--- src/rtl/vram_arbiter_pkg.sv ---
// Shared constants and types for the VRAM arbiter slice.
// Holds the 640x480 timing geometry, the 4x4-scaled frame-buffer size and
// address width, the RGB 3:3:2 pixel type and the arbiter FSM state encoding.
package vram_arbiter_pkg;

  localparam int unsigned H_ACTIVE   = 640;
  localparam int unsigned V_ACTIVE   = 480;
  localparam int unsigned SCALE_LOG2 = 2;
  localparam int unsigned CNT_W      = 10;
  localparam int unsigned FB_W       = H_ACTIVE >> SCALE_LOG2;
  localparam int unsigned FB_H       = V_ACTIVE >> SCALE_LOG2;
  localparam int unsigned FB_SIZE    = FB_W * FB_H;
  localparam int unsigned FB_ADDR_W  = 15;
  localparam int unsigned DATA_W     = 8;

  // One stored pixel, RGB 3:3:2.
  typedef struct packed {
    logic [2:0] r;
    logic [2:0] g;
    logic [1:0] b;
  } pixel_t;

  typedef enum logic [1:0] {
    ST_IDLE    = 2'd0,
    ST_FETCH   = 2'd1,
    ST_CAPTURE = 2'd2
  } state_e;

endpackage

--- src/rtl/vram_arbiter_if.sv ---
// Bus bundle between the arbiter and its neighbours.
// slave  : arbiter side (timing + writer request + RAM read data in; RAM control,
//          writer ready, colour and error flag out).
// master : timing generator / pixel writer / RAM side, the mirror image.
interface vram_arbiter_if;
  import vram_arbiter_pkg::*;

  logic                 pix_en;
  logic [CNT_W-1:0]     h;
  logic [CNT_W-1:0]     v;
  logic                 wr_valid;
  logic                 wr_ready;
  logic [FB_ADDR_W-1:0] wr_addr;
  pixel_t               wr_data;
  logic [FB_ADDR_W-1:0] mem_addr;
  logic                 mem_we;
  pixel_t               mem_wdata;
  pixel_t               mem_rdata;
  pixel_t               pix_data;
  logic                 wr_err;

  modport slave (
    input  pix_en, h, v, wr_valid, wr_addr, wr_data, mem_rdata,
    output wr_ready, mem_addr, mem_we, mem_wdata, pix_data, wr_err
  );

  modport master (
    output pix_en, h, v, wr_valid, wr_addr, wr_data, mem_rdata,
    input  wr_ready, mem_addr, mem_we, mem_wdata, pix_data, wr_err
  );

endinterface

--- src/rtl/vram_addr_gen.sv ---
// Maps the scan position (h,v) to a linear frame-buffer address and an active flag.
// Ports: h_i, v_i   scan counters
//        addr_o     (v>>2)*FB_W + (h>>2), FB_ADDR_W wide
//        active_o   h<640 && v<480
module vram_addr_gen
  import vram_arbiter_pkg::*;
(
  input  logic [CNT_W-1:0]     h_i,
  input  logic [CNT_W-1:0]     v_i,
  output logic [FB_ADDR_W-1:0] addr_o,
  output logic                 active_o
);

  localparam int unsigned CW = CNT_W - SCALE_LOG2;

  logic [CW-1:0] hx;
  logic [CW-1:0] vy;

  assign hx = h_i[CNT_W-1:SCALE_LOG2];
  assign vy = v_i[CNT_W-1:SCALE_LOG2];

  // FB_W = 160 = 128 + 32, so the row multiply is two shifted copies of vy.
  // Inside the active area the sum peaks at 19199, well within FB_ADDR_W bits.
  assign addr_o = FB_ADDR_W'({vy, 7'b0}) + FB_ADDR_W'({vy, 5'b0}) + FB_ADDR_W'(hx);

  assign active_o = (h_i < CNT_W'(H_ACTIVE)) && (v_i < CNT_W'(V_ACTIVE));

endmodule

--- src/rtl/vram_arbiter.sv ---
// Arbitrates one single-port synchronous frame-buffer RAM between VGA scan-out
// (absolute priority) and a pixel writer; each stored pixel covers 4x4 screen pixels.
// Ports: clk, clr (async active-high reset), bus (vram_arbiter_if.slave):
//   pix_en/h/v from the timing generator, wr_valid/wr_ready/wr_addr/wr_data writer
//   handshake, mem_addr/mem_we/mem_wdata/mem_rdata RAM port, pix_data colour out,
//   wr_err sticky out-of-range flag.
// Build option: VRAM_VBLANK_WR_EN restricts writer transfers to vertical blanking.
module vram_arbiter
  import vram_arbiter_pkg::*;
(
  input logic           clk,
  input logic           clr,
  vram_arbiter_if.slave bus
);

  logic [FB_ADDR_W-1:0] disp_addr;
  logic                 active;
  logic                 fetch_req;
  logic                 wr_window;
  logic                 wr_ready_c;
  logic                 xfer;
  logic                 in_range;

  state_e state_q, state_d;
  pixel_t pix_data_q, pix_data_d;
  logic   wr_err_q, wr_err_d;

  vram_addr_gen u_addr_gen (
    .h_i      (bus.h),
    .v_i      (bus.v),
    .addr_o   (disp_addr),
    .active_o (active)
  );

  // One fetch per group of four replicated pixels.
  assign fetch_req = bus.pix_en && active && (bus.h[SCALE_LOG2-1:0] == '0);

`ifdef VRAM_VBLANK_WR_EN
  assign wr_window = (bus.v >= CNT_W'(V_ACTIVE));
`else
  assign wr_window = 1'b1;
`endif

  // Writer owns the port whenever the display is not addressing it or awaiting data.
  assign wr_ready_c = !clr && !fetch_req && (state_q != ST_FETCH) && wr_window;
  assign xfer       = bus.wr_valid && wr_ready_c;
  assign in_range   = bus.wr_addr < FB_ADDR_W'(FB_SIZE);

  assign bus.wr_ready = wr_ready_c;
  assign bus.pix_data = pix_data_q;
  assign bus.wr_err   = wr_err_q;

  // Next state, colour capture and RAM port mux.
  always_comb begin
    state_d       = state_q;
    pix_data_d    = pix_data_q;
    wr_err_d      = wr_err_q;
    bus.mem_addr  = '0;
    bus.mem_we    = 1'b0;
    bus.mem_wdata = '0;

    unique case (state_q)
      ST_IDLE: begin
        if (fetch_req) state_d = ST_FETCH;
      end
      // RAM data is valid now; it is registered on the edge leaving FETCH so the
      // colour is visible during CAPTURE, two cycles after the request.
      ST_FETCH: begin
        pix_data_d = bus.mem_rdata;
        state_d    = ST_CAPTURE;
      end
      ST_CAPTURE: begin
        state_d = fetch_req ? ST_FETCH : ST_IDLE;
      end
      default: state_d = ST_IDLE;
    endcase

    // Blank output outside the active area.
    if (bus.pix_en && !active) pix_data_d = '0;

    if (fetch_req && !clr) begin
      bus.mem_addr = disp_addr;
    end else if (xfer) begin
      bus.mem_addr  = bus.wr_addr;
      bus.mem_wdata = bus.wr_data;
      bus.mem_we    = in_range;
      if (!in_range) wr_err_d = 1'b1;
    end
  end

  always_ff @(posedge clk or posedge clr) begin
    if (clr) begin
      state_q    <= ST_IDLE;
      pix_data_q <= '0;
      wr_err_q   <= 1'b0;
    end else begin
      state_q    <= state_d;
      pix_data_q <= pix_data_d;
      wr_err_q   <= wr_err_d;
    end
  end

endmodule
--- src/flat_wrapper.sv ---
// flat-port wrapper written by rule: the top's interface ports become plain ports
module vram_arbiter_flat import vram_arbiter_pkg::*;
  (clk, clr, bus_pix_en, bus_h, bus_v, bus_wr_valid, bus_wr_addr, bus_wr_data, bus_mem_rdata, bus_wr_ready, bus_mem_addr, bus_mem_we, bus_mem_wdata, bus_pix_data, bus_wr_err);
  vram_arbiter_if bus_i ();
  input logic clk;
  input logic clr;
  input wire logic [$bits(bus_i.pix_en)-1:0] bus_pix_en;
  input wire logic [$bits(bus_i.h)-1:0] bus_h;
  input wire logic [$bits(bus_i.v)-1:0] bus_v;
  input wire logic [$bits(bus_i.wr_valid)-1:0] bus_wr_valid;
  input wire logic [$bits(bus_i.wr_addr)-1:0] bus_wr_addr;
  input wire logic [$bits(bus_i.wr_data)-1:0] bus_wr_data;
  input wire logic [$bits(bus_i.mem_rdata)-1:0] bus_mem_rdata;
  output wire logic [$bits(bus_i.wr_ready)-1:0] bus_wr_ready;
  output wire logic [$bits(bus_i.mem_addr)-1:0] bus_mem_addr;
  output wire logic [$bits(bus_i.mem_we)-1:0] bus_mem_we;
  output wire logic [$bits(bus_i.mem_wdata)-1:0] bus_mem_wdata;
  output wire logic [$bits(bus_i.pix_data)-1:0] bus_pix_data;
  output wire logic [$bits(bus_i.wr_err)-1:0] bus_wr_err;
  assign bus_i.pix_en = bus_pix_en;
  assign bus_i.h = bus_h;
  assign bus_i.v = bus_v;
  assign bus_i.wr_valid = bus_wr_valid;
  assign bus_i.wr_addr = bus_wr_addr;
  assign bus_i.wr_data = bus_wr_data;
  assign bus_i.mem_rdata = bus_mem_rdata;
  assign bus_wr_ready = bus_i.wr_ready;
  assign bus_mem_addr = bus_i.mem_addr;
  assign bus_mem_we = bus_i.mem_we;
  assign bus_mem_wdata = bus_i.mem_wdata;
  assign bus_pix_data = bus_i.pix_data;
  assign bus_wr_err = bus_i.wr_err;
  vram_arbiter u_core (.clk(clk), .clr(clr), .bus(bus_i));
endmodule
--- config.mk ---
export PLATFORM = ihp-sg13g2
export DESIGN_NAME = vram_arbiter_flat
export DESIGN_NICKNAME = d
export VERILOG_FILES = /design/src/rtl/vram_arbiter_pkg.sv /design/src/rtl/vram_arbiter_if.sv /design/src/rtl/vram_addr_gen.sv /design/src/rtl/vram_arbiter.sv /design/src/flat_wrapper.sv
export SDC_FILE = /design/constraint.sdc
export NUM_CORES = 1
export LEC_CHECK = 0
export BUFFER_PORTS_ARGS = -buffer_cell sg13g2_buf_2
export CORE_UTILIZATION = 40
export DETAILED_ROUTE_END_ITERATION = 10
export GPL_TIMING_DRIVEN = 0
export MAX_ROUTING_LAYER = Metal4
export PLACE_DENSITY = 0.68
export SLEW_MARGIN = 5
export SYNTH_ARGS = -nofsm -noshare
export SYNTH_HDL_FRONTEND = slang
export SYNTH_SLANG_ARGS = --single-unit
--- constraint.sdc ---
create_clock -name clk -period 2.39 [get_ports clk]
set_input_delay 0.478 -clock clk [delete_from_list [all_inputs] [get_ports clk]]
set_output_delay 0.478 -clock clk [all_outputs]
set_load 0.005 [all_outputs]
Word level (Yosys, flattened, before mapping)
Index checks and enable logic that the tools add are counted.
{"block": "word_totals", "register_bits": 11, "input_bits": 55, "output_inout_bits": 34}
{"block": "op_classes", "add_sub_neg": 2, "n_lt_le_gt_ge": 3, "eq_ne": 4, "n_mux": 11, "bitwise_logic": 2, "reduce_logical": 15}
{"cell": "8-bit two-way mux", "n": 4}
{"cell": "15-bit two-way mux", "n": 2}
{"cell": "15-bit by 13-bit adder with 15-bit output", "n": 1}
{"cell": "15-bit by 8-bit adder with 15-bit output", "n": 1}
{"cell": "15-bit less-than comparator (second input constant)", "n": 1}
{"cell": "10-bit less-than comparator (second input constant)", "n": 1}
{"cell": "10-bit by 9-bit less-than comparator with 1-bit output (second input constant)", "n": 1}
{"cell": "1-bit logical AND", "n": 8}
{"cell": "2-bit one-hot mux with 3 select lines", "n": 1}
{"cell": "2-bit zero test", "n": 2}
{"cell": "2-bit by 1-bit inequality test with 1-bit output (second input constant)", "n": 2}
{"cell": "1-bit zero test", "n": 3}
{"cell": "1-bit two-way mux", "n": 3}
{"cell": "3-bit AND reduction", "n": 1}
{"cell": "2-bit by 1-bit == test with 1-bit output (second input constant)", "n": 1}
{"cell": "2-bit == test (second input constant)", "n": 1}
{"cell": "2-bit two-way mux", "n": 1}
{"cell": "1-bit inverter", "n": 2}
{"cell": "2-bit nonzero test", "n": 1}

Logic depth before layout (Yosys ltp)
Gate-level depths: netlist of run 1.
{"block": "logic_depth", "depth_word": 10, "mapped_depth": 10, "depth_no_buf": 7}

Hierarchy
Synthesis of run 1 repeated with hierarchy kept, for this count alone.
{"block": "unflattened", "cells_unflattened": 249, "area_unflattened_um2": 2883.0}
{"module": "vram_arbiter", "instances": 1, "cells_per_inst": 115, "area_each_um2": 1449.7, "seq_area_each_um2": 538.9}
{"module": "vram_addr_gen", "instances": 1, "cells_per_inst": 134, "area_each_um2": 1433.3, "seq_area_each_um2": 0.0}

Least setup slack after synthesis of run 1
No wires, ideal clock.
{"block": "synth_path", "path_type": "input-to-output", "from": "input port bus_h[8]", "to": "output port bus_mem_addr[11]", "arrival_ns": 1.626, "slack_ns": 0.286, "cell_stages": 9, "path_buffers": 2, "cell_sequence": "buf_8 or2_1 a21o_1 a21o_1 buf_4 a221oi_1 a21oi_2 or4_1 nand4_1"}
{"block": "synth_between", "elab_chain_cells": 10}
{"item": "start, declared", "line": "flat_wrapper.sv:8", "rtl": "input wire logic [$bits(bus_i.h)-1:0] bus_h;"}
{"item": "10-bit less-than comparator", "line": "vram_addr_gen.sv:26", "rtl": "assign active_o = (h_i < CNT_W'(H_ACTIVE)) && (v_i < CNT_W'(V_ACTIVE));"}
{"item": "1-bit logical AND", "line": "vram_addr_gen.sv:26"}
{"item": "1-bit logical AND (2 in series)", "line": "vram_arbiter.sv:36", "rtl": "assign fetch_req = bus.pix_en && active && (bus.h[SCALE_LOG2-1:0] == '0);"}
{"item": "1-bit zero test", "line": "vram_arbiter.sv:45", "rtl": "assign wr_ready_c = !clr && !fetch_req && (state_q != ST_FETCH) && wr_window;"}
{"item": "1-bit logical AND (2 in series)", "line": "vram_arbiter.sv:45"}
{"item": "1-bit logical AND", "line": "vram_arbiter.sv:46", "rtl": "assign xfer = bus.wr_valid && wr_ready_c;"}
{"item": "15-bit two-way mux", "line": "vram_arbiter.sv:83", "rtl": "end else if (xfer) begin"}
{"item": "15-bit two-way mux *", "line": "vram_arbiter.sv:81", "rtl": "if (fetch_req && !clr) begin"}
{"item": "end, declared", "line": "flat_wrapper.sv:15", "rtl": "output wire logic [$bits(bus_i.mem_addr)-1:0] bus_mem_addr;"}
Every way passes the cells marked *; elsewhere a longest branch is shown, timed or not.

Worst setup path after layout of run 1
Ends and elaborated chain as after synthesis.

==> reports/qor.csv, run 1 <==
metric,value,unit
grt.overflow.total,0,
vias,1945,
nNetsFinal,400,
synth_area,0.00275,mm2
dp_cells,331,
ys_warn_count,1,
drive_gt1_frac,0.340,
core_area,0.00655,mm2
clkTransAtPathRegs,40,ps
tns,0,ps
die_area,0.0139,mm2
clock_skew,1.02,ps
num_antenna_cells,0,
hp-class,flip-flop to flip-flop,
place_ws,-257,ps
ir_drop,1.18,mV
start_kind,primary input,
synth_flop_cell,dfrbpq_1,
cp_max_fo,8,
num_rows,21,
min_path_cells,1,
stdcell_count,344,
timing.fmax,432,MHz
layout_common_cells,"buf_2 (91), o21ai_1 (29), nand2_1 (24), buf_1 (24), and2_1 (24)",
routed_wl,7920,um
slew_headroom,0.862,
root_buffer,buf_4,
arrival,1830,ps
hold_viol,0,
post_dp_cell_area,0.00363,mm2
cp_cell_sequence,buf_8 > buf_2 > or2_1 > a21o_1 > a21o_1 > buf_4 > a221oi_1 > buf_2 > a21oi_2 > or4_1 > nand4_1 > buf_2,
final_area,0.00385,mm2
status,finished clean,
grt_pass1_vias,1904,
cts_tree,done,
power_density,142,mW/mm2
use_metal3,0.118,
maxCapViolCount,0,
ys_seq_elements,11,
start_util,0.420,
grt_usage,0.103,
layout_commonest_cell,buf_2,
clk_latency,170,ps
place_hpwl,6500,um
dieWidth,118,um
metal3_length,3540,um
r2r-start,u_core.state_q[0],
busiest_layer,Metal2,
die_height,118,um
hold_path.startpoint,u_core.state_q[0],
critPathRequiredTime,1910,ps
fin_crit_sh,0.968,
timing.rr.end,u_core.bus.wr_err,
use_metal4,0,
cts_buffers,3,
vias_per_cell,5.65,
gp_congestion,0.651,
metal2_usage,0.187,
yosys.cell_types.count,31,
crit_slowest_cell,or4_1,
worstSetupEndpointType,primary output,
ios,89,
portBuffers,83,
drv_slew,0,
route.detailed.drc,0,
fin_ws,77.4,ps
tightest_slew,346,ps
path_buf_inv,5,
seq_area_frac_synth,0.196,
grt_pass1_wl,11900,um
area_growth,39.9,%
syn_inst,231,
synth.avg_cell_area,11.9,um2
whs_endpoint,u_core.state_q[0],
postSynthNetCount,286,
drv_fanout,0,
grt_max_degree,9,
setup_violations,0,
taps,0,
critPathMaxStageDelay,200,ps
wl_per_cell,23.0,um
final_antenna_net_count,0,
metal2_length,4120,um
cpMostUsedCell,buf_2,
antenna_found_initial,0,
htree_num_levels,1,
drt_iter0_markers,103,
worstSetupPathType,primary input to primary output,
reg2reg_depth,8,
firstDrtPassIters,4,
period_minus_slack,2310,ps
power_leakage,0.191,uW
clock_sinks,11,
cpLargestDelayFamily,compound AO/OA/AOI/OAI gates,
metal4_length,257,um
cts.path.max_buffers,2,
ff2ff_setup_slack,1190,ps
power breakdown:
group | internal (uW) | switching, uW
Clock | 47.4 | 41.7
Sequential | 252 | 1.19
Combinational | 105 | 101
Total | 404 | 144
state kept, by name, summed over array words and instances, names as in the netlist:
| name | cells |
|---|---|
| u_core.state_q | 2 |
| u_core.bus.wr_err | 1 |
| u_core.bus.pix_data | 8 |
cell families after synthesis:
kind of cell,count (synthesis),share of synthesized area
mux,11,0.0738
flops,11,0.196
xor+xnor,15,0.0791
simple gates,101,0.329
compound gates,60,0.227
buf+inv,33,0.0956
final cells by class:
cell class              count  area, um2
clock inverters             1       5.44
fillers                   399       2700
clock buffers               3       43.5
multi-input cells         187       1980
flip-flops and latches     11        539
repair buffers            110       1030
plain buffers              17        176
inverters                  15       81.6
worst max path at each step:
stage          depth (start not counted)  slack (ps)      from               end
4_1_cts                               12          -4  bus_h[9]  bus_mem_wdata[5]
5_1_grt                               13         -40  bus_v[4]  bus_mem_addr[13]
6_report                              12          80  bus_h[8]  bus_mem_addr[11]
3_3_place_gp                           9         -10  bus_v[2]  bus_mem_addr[11]
2_1_floorplan                          9         290  bus_h[8]  bus_mem_addr[11]
3_5_place_dp                          13        -260  bus_v[6]   bus_mem_addr[8]
synth_stat cells, types with 6 or more instances:
library cell,count,share of area
buf_1,12,0.032
and2_1,26,0.086
o21ai_1,29,0.096
a22oi_1,10,0.039
a21o_1,8,0.037
dfrbpq_1,11,0.20
nand2_1,25,0.066
a21oi_1,7,0.023
inv_1,15,0.030
nor2b_1,6,0.020
nor2_1,15,0.040
mux2_1,9,0.059
xnor2_1,13,0.069
per-layer routing:
layer   vias to the layer above  share of wire
Metal5                        -              0
Metal1                     1039              -
Metal2                      858           0.52
Metal4                        0          0.032
Metal3                       48           0.45
stage by stage:
| step | power (uW) | hold WS, ps | util |
|---|---|---|---|
| floorplan | 367 | 229 | - |
| global placement | 436 | 244 | 0.535 |
| detailed placement | 444 | 243 | 0.554 |
| CTS | 538 | 263 | 0.570 |
| global route | 576 | 295 | 0.588 |
| finish | 549 | 279 | 0.588 |
repair_timing:
item | CTS | global route
hold buffers | 0 | 0
endpoints found under the hold margin | 0 | 0
resized for setup | 11 | 15
gates cloned | 0 | 0
endpoints found under the setup margin | 22 | 21
pin swaps | 3 | 7
setup buffers | 3 | 7
No activity file was read; power rests on OpenSTA's default activity.
==> inputs of run 2 (changes only) <==
==> constraint.sdc (replaced) <==
create_clock -name clk -period 2.39 [get_ports clk]
set_input_delay 0.717 -clock clk [delete_from_list [all_inputs] [get_ports clk]]
set_output_delay 0.717 -clock clk [all_outputs]
set_load 0.005 [all_outputs]
==> run 2 against run 1 <==
The run now ends with negative setup slack unresolved. Cell area up 15%. Core utilization up 8.9 points. First-iteration DRC count up 35%. Largest cell class unchanged. Critical path type unchanged. Sequential cell count unchanged.
==> reports/qor.csv, run 2 (synthesized netlist as in run 1, its figures left out) <==
metric,value,unit,change
die_area,0.0139,mm2,unchanged
cts_tree,done,,
multiInputGateArea,0.00202,mm2,+2.2%
drive_gt1_frac,0.379,,+0.0386
cts.path.max_buffers,2,,unchanged
r2r-start,u_core.state_q[0],,
ios,89,,unchanged
grt_usage,0.111,,+0.00760
portBuffers,83,,unchanged
drv_fanout,0,,unchanged
timing.rr.end,u_core.bus.wr_err,,
antenna_found_initial,0,,unchanged
core_area,0.00655,mm2,unchanged
p_int,441,uW,+9.0%
route.detailed.drc,0,,unchanged
metal3_length,3520,um,-0.76%
start_util,0.420,,unchanged
vias,2065,,+6.2%
grt_pass1_vias,2097,,+10%
clkTransAtPathRegs,40,ps,about the same
status,"finished, violations left",,
die_height,118,um,unchanged
setup_violations,24,,+24
timing.fmax,368,MHz,-15%
num_rows,21,,unchanged
area_growth,61.0,%,
place_ws,-688,ps,-431 ps
final_antenna_net_count,0,,unchanged
tightest_slew,356,ps,+10.9 ps
hp-class,flip-flop to flip-flop,,
tns,-6070,ps,-6070 ps
min_path_cells,1,,unchanged
finalPower,593,uW,+8.1%
ir_drop,1.19,mV,+1.0%
layout_common_cells,"buf_2 (92), buf_1 (35), o21ai_1 (29)",,
grt_max_degree,9,,unchanged
rsz0062_at_grt,true,,
wl_per_cell,22.7,um,-1.1%
ctsHoldBuffers,0,,unchanged
root_buffer,buf_4,,
worstSetupEndpointType,primary output,,
seq_power_share,0.427,,-0.034
vias_per_cell,5.63,,-0.48%
cts_buffers,3,,unchanged
use_metal3,0.118,,-0.000514
hold_path.startpoint,u_core.state_q[0],,
slew_headroom,0.858,,-0.00437
crit_slowest_cell,o21ai_1,,
critPathMaxStageDelay,130,ps,-70 ps
power_leakage,0.168,uW,-12%
drv_slew,0,,unchanged
final-seq-area,539,um2,unchanged
hold_viol,0,,unchanged
grt.overflow.total,0,,unchanged
worstSetupPathType,primary input to primary output,,
nNetsFinal,423,,+5.8%
power_frac_clock,0.146,,-0.017
layout_commonest_cell,buf_2,,
startpoint,bus_h[8],,
maxCapViolCount,0,,unchanged
largest_reg_flops,8,,unchanged
p_switching,152,uW,+5.4%
period_minus_slack,2720,ps,+408 ps
power_density,134,mW/mm2,-6.1%
path_buf_inv,6,,+1
clk_latency,170,ps,about the same
place_hpwl,6540,um,+0.62%
fin_crit_sh,1.14,,+0.171
post_dp_cell_area,0.00365,mm2,+0.60%
taps,0,,unchanged
num_antenna_cells,0,,unchanged
metal2_length,4340,um,+5.4%
p_sw_frac,0.256,,-0.00642
metal4_length,493,um,+92%
violations,negative setup slack,,
htree_num_levels,1,,unchanged
grt_pass1_wl,13000,um,+9.5%
cpLargestDelayFamily,buffers and inverters,,
comb_power_share,0.427,,+0.051
final_util,0.676,,+0.0886
busiest_layer,Metal2,,
gp_congestion,0.624,,-4.0%
clock_sinks,11,,unchanged
final_area,0.00443,mm2,+15%
fill_cells,355,,-11%
firstDrtPassIters,4,,unchanged
fin_ws,-331,ps,-408 ps
routed_wl,8350,um,+5.5%
reg2reg_depth,9,,+1
ff2ff_setup_slack,1130,ps,-60 ps
start_kind,primary input,,
arrival,2000,ps,+170 ps
cp_max_fo,8,,unchanged
cpMostUsedCell,o21ai_1,,
use_metal4,0.00684,,+0.00684
cp_cell_sequence,buf_16 > buf_16 > and2_2 > o21ai_1 > a221oi_1 > buf_2 > buf_1 > o21ai_1 > nand4_1 > buf_4 > mux2_1 > o21ai_1 > buf_2,,
clock_skew,3.30,ps,+2.28 ps
drt_iter0_markers,139,,+35%
critPathRequiredTime,1670,ps,-240 ps
whs_endpoint,u_core.state_q[0],,
dieWidth,118,um,unchanged
metal2_usage,0.206,,+0.0191
## run 2: changes by cell type in the layout (fill, tap and decap cells not counted), sizes merged
| cell | before | now |
|---|---|---|
| buf | 130 | 153 |
## run 2: final cells by class
type	instances	area share
timing repair buffer	134	0.330
sequential	11	0.122
buffer	16	0.0626
clock buffer	3	0.00982
inverter	15	0.0184
multi-input combinational	187	0.457
clock inverter	1	0.00123
## run 2: timing repair
item | in CTS | in global routing
gates resized for setup | 60 | 9
pin swaps | 38 | 16
setup endpoints to repair | 25 | 25
endpoints found under the hold margin | 0 | 0
setup buffers | 32 | 9
## run 2: worst max-delay path by stage
stage / endpoint / slack, ps / cells after the start
2_1_floorplan: bus_mem_addr[11] / -170 / 9
3_3_place_gp: bus_mem_addr[11] / -490 / 9
3_5_place_dp: bus_mem_addr[5] / -690 / 13
4_1_cts: bus_mem_addr[13] / -270 / 13
5_1_grt: bus_mem_addr[13] / -410 / 13
6_report: bus_mem_addr[13] / -330 / 13
## run 2: metrics by stage
| stage | hold slack (ps) | instances |
|---|---|---|
| 2_1_floorplan | 229 | 231 |
| 3_3_place_gp | 241 | 314 |
| 3_5_place_dp | 242 | 331 |
| 4_1_cts | 253 | 364 |
| 5_1_grt | 274 | 367 |
| 6_report | 251 | 367 |
## run 2: routing by layer
metal | vias up | part of all wire
Metal1 | 1076 | -
Metal2 | 913 | 0.52
Metal3 | 76 | 0.42
Metal4 | 0 | 0.059
Metal5 | - | 0
## run 2: worst register-to-register path, stage by stage (launching register included)
cell      delay [ps]
dfrbpq_1         180
nor2b_1           90
buf_1            100
buf_1            210
nor2_1            70
and2_2           110
and2_2           120
buf_8            100
buf_8             70
a21o_1           100
## run 2: power groups by stage
stage	Sequential (uW)	Combinational [uW]	Clock, uW
final	253	253	86.5
after global routing	253	274	94.3
after CTS	253	241	87.4
after detailed placement	256	190	0
after global placement	256	183	0
after floorplan	256	114	0
==> inputs of run 3 (changes only) <==
SYNTH_HIERARCHICAL = 1   (was default)
==> run 3 against run 2 <==
The flow still finishes with violations (negative setup slack). Clock skew shrank 1.9 ps. Sequential share of layout area shrank 1.0 points. Sequential cell count is the same. Count of clock-buffer cells in the layout is the same. Total power grew 2.6%. Cell area grew 9.4%. Fmax shrank 4.6%. Die area grew 3.3%. Critical path depth shrank 1. Critical path type unchanged. Worst setup slack lost 130 ps.
==> reports/qor.csv, run 3 <==
metric,value,unit,change
synth_mux_area_frac,0.0189,,-0.0550
routed_wl,8910,um,+6.8%
root_buffer,buf_4,,
syn_inst,249,,+7.8%
arrival,2130,ps,+130 ps
ctsHoldBuffers,0,,unchanged
yosys.cell_types.count,30,,-3.2%
num_antenna_cells,0,,unchanged
rsz0062_at_grt,true,,
ys_warn_count,5,,+4
clkTransAtPathRegs,40,ps,about the same
ios,89,,unchanged
synth-xor-area-share,0.0806,,+0.00144
num_rows,22,,+4.8%
cp_max_fo,7,,-1
synth.avg_cell_area,11.6,um2,-2.8%
die_height,120,um,+1.7%
postSynthNetCount,304,,+6.3%
clock_skew,1.43,ps,-1.87 ps
vias,2186,,+5.9%
stdcell_count,395,,+7.6%
slew_headroom,0.903,,+0.0449
fin_ws,-461,ps,-130 ps
antenna_found_initial,0,,unchanged
drt_iter0_markers,178,,+28%
drv_slew,0,,unchanged
cts_buffers,3,,unchanged
vias_per_cell,5.53,,-1.6%
grt_pass1_wl,13600,um,+4.4%
portBuffers,75,,-9.6%
timing.fmax,351,MHz,-4.6%
seq_area_frac_synth,0.187,,-0.00890
start_util,0.410,,-0.00961
hp-class,flip-flop to flip-flop,,
firstDrtPassIters,4,,unchanged
layout_common_cells,"buf_2 (79), buf_1 (57), nand2_1 (46)",,
worstSetupEndpointType,primary output,,
dieWidth,120,um,+1.7%
timing.rr.end,u_core/bus.pix_data[0],,
route.detailed.drc,0,,unchanged
period_minus_slack,2850,ps,+130 ps
setup_violations,25,,+4.2%
taps,0,,unchanged
synth_comb_area_leader,simple AND/OR/NAND/NOR gates,,
synth_common_cells,"nand2_1 (48), o21ai_1 (32), nand3_1 (20), a21oi_1 (14), and2_1 (13)",,
htree_num_levels,1,,unchanged
synth_top_area_cell,dfrbpq_1,,
gp_congestion,0.575,,-8.0%
tightest_slew,244,ps,-113 ps
yosysMostFrequentCell,nand2_1,,
synth_flop_cell,dfrbpq_1,,
final_antenna_net_count,0,,unchanged
synth_top_area_frac,0.187,,-0.00890
violations,negative setup slack,,
power_leakage,0.185,uW,+10%
maxCapViolCount,0,,unchanged
grt.overflow.total,0,,unchanged
min_path_cells,1,,unchanged
synthSimpleGateAreaFrac,0.375,,+0.0461
hold_path.startpoint,u_core/state_q[0],,
synth_compound_area_frac,0.212,,-0.0146
grt_usage,0.113,,+0.00196
nNetsFinal,451,,+6.6%
grt_max_degree,9,,unchanged
die_area,0.0144,mm2,+3.3%
worstSetupPathType,primary input to primary output,,
area_growth,68.2,%,
hold_viol,0,,unchanged
drv_fanout,0,,unchanged
tns,-7270,ps,-1200 ps
status,"finished, violations left",,
ff2ff_setup_slack,1300,ps,+170 ps
place_hpwl,6350,um,-2.9%
largest_reg_flops,8,,unchanged
synth_area_leaders,"dfrbpq_1 (19%), nand2_1 (12%), o21ai_1 (10%)",,
ir_drop,1.26,mV,+5.9%
drive_gt1_frac,0.339,,-0.0395
wl_per_cell,22.6,um,-0.80%
cts.path.max_buffers,2,,unchanged
r2r-start,u_core/state_q[0],,
ys_seq_elements,11,,unchanged
clk_latency,170,ps,about the same
fin_crit_sh,1.19,,+0.0546
grt_pass1_vias,2121,,+1.1%
synth_area,0.00288,mm2,+4.7%
dp_cells,344,,+3.9%
core_area,0.00703,mm2,+7.2%
whs_endpoint,u_core/state_q[0],,
reg2reg_depth,7,,-2
power_density,125,mW/mm2,-6.2%
start_kind,primary input,,
final_util,0.690,,+0.0140
clock_sinks,11,,unchanged
layout_commonest_cell,buf_2,,
cts_tree,done,,
critPathRequiredTime,1670,ps,about the same
==> run 3: cell types whose count changed in the layout (fill, tap and decap cells not counted), moves of 5 or more <==
| cell | previous run | this run |
|---|---|---|
| a21o_1 | 8 | 3 |
| a21oi_1 | 5 | 11 |
| a22oi_1 | 10 | 1 |
| and2_1 | 23 | 11 |
| buf_1 | 35 | 57 |
| buf_16 | 7 | 15 |
| buf_2 | 92 | 79 |
| inv_1 | 16 | 6 |
| mux2_1 | 9 | 3 |
| nand2_1 | 18 | 46 |
| nand3_1 | 3 | 20 |
==> run 3: worst max-delay path by stage <==
stage                             endpoint  startpoint  slack (ps)
after floorplan           bus_mem_addr[14]    bus_h[8]        -110
after global placement    bus_mem_addr[12]    bus_h[8]        -440
after detailed placement  bus_mem_addr[13]    bus_v[4]        -740
after CTS                 bus_mem_addr[14]    bus_v[4]        -400
after global routing      bus_mem_addr[13]    bus_h[8]        -550
final                     bus_mem_addr[14]    bus_h[8]        -460
==> run 3: cell type report <==
cell class | instances | area (um2)
Buffer | 22 | 459
Inverter | 6 | 34.5
Clock inverter | 1 | 5.44
Clock buffer | 3 | 43.5
Fill cell | 348 | 2180
Timing Repair Buffer | 146 | 1730
Sequential cell | 11 | 539
Multi-Input combinational cell | 206 | 2040
==> run 3: power breakdown <==
part | switching (uW) | total [uW] | internal, uW
registers | 1.30 | 253 | 252
clock network | 40.0 | 87.5 | 47.4
logic | 115 | 268 | 153
total | 156 | 609 | 452
==> run 3: logic make-up after synthesis <==
group           count (synthesis)
xor+xnor                       16
flops                          11
compound gates                 60
buf+inv                        32
simple gates                  127
mux                             3
==> run 3: what timing repair did <==
item                                   in CTS  in global routing
setup buffers                              51                 11
setup endpoints to repair                  25                 33
pin swaps                                  47                 24
resized for setup                          60                 20
endpoints found under the hold margin       0                  0
==> run 3: stage by stage <==
stage	hold WS [ps]	power (uW)	worst slack [ps]	instance area (um2)
after floorplan	233	389	-110	2990
after global placement	243	451	-439	3670
after detailed placement	247	459	-740	3810
after CTS	257	596	-401	4680
after global routing	272	641	-549	4850
final	265	609	-461	4850
==> run 3: metal layers <==
metal / GRT usage / wire (um) / vias to the layer above
Metal1: - / - / 1149
Metal2: 0.226 / 4990 / 981
Metal3: 0.112 / 3680 / 56
Metal4: 0 / 250 / 0
Metal5: - / 0 / -
==> run 3: critical path: stages <==
cell and delay [ps]:
buf_16 60, o21ai_1 170, nand3_1 160, buf_1 100
a21o_1 130, a21o_2 160, or2_2 170, o21ai_1 100
mux2_1 110, nand2_1 60, o21ai_1 100, buf_2 100
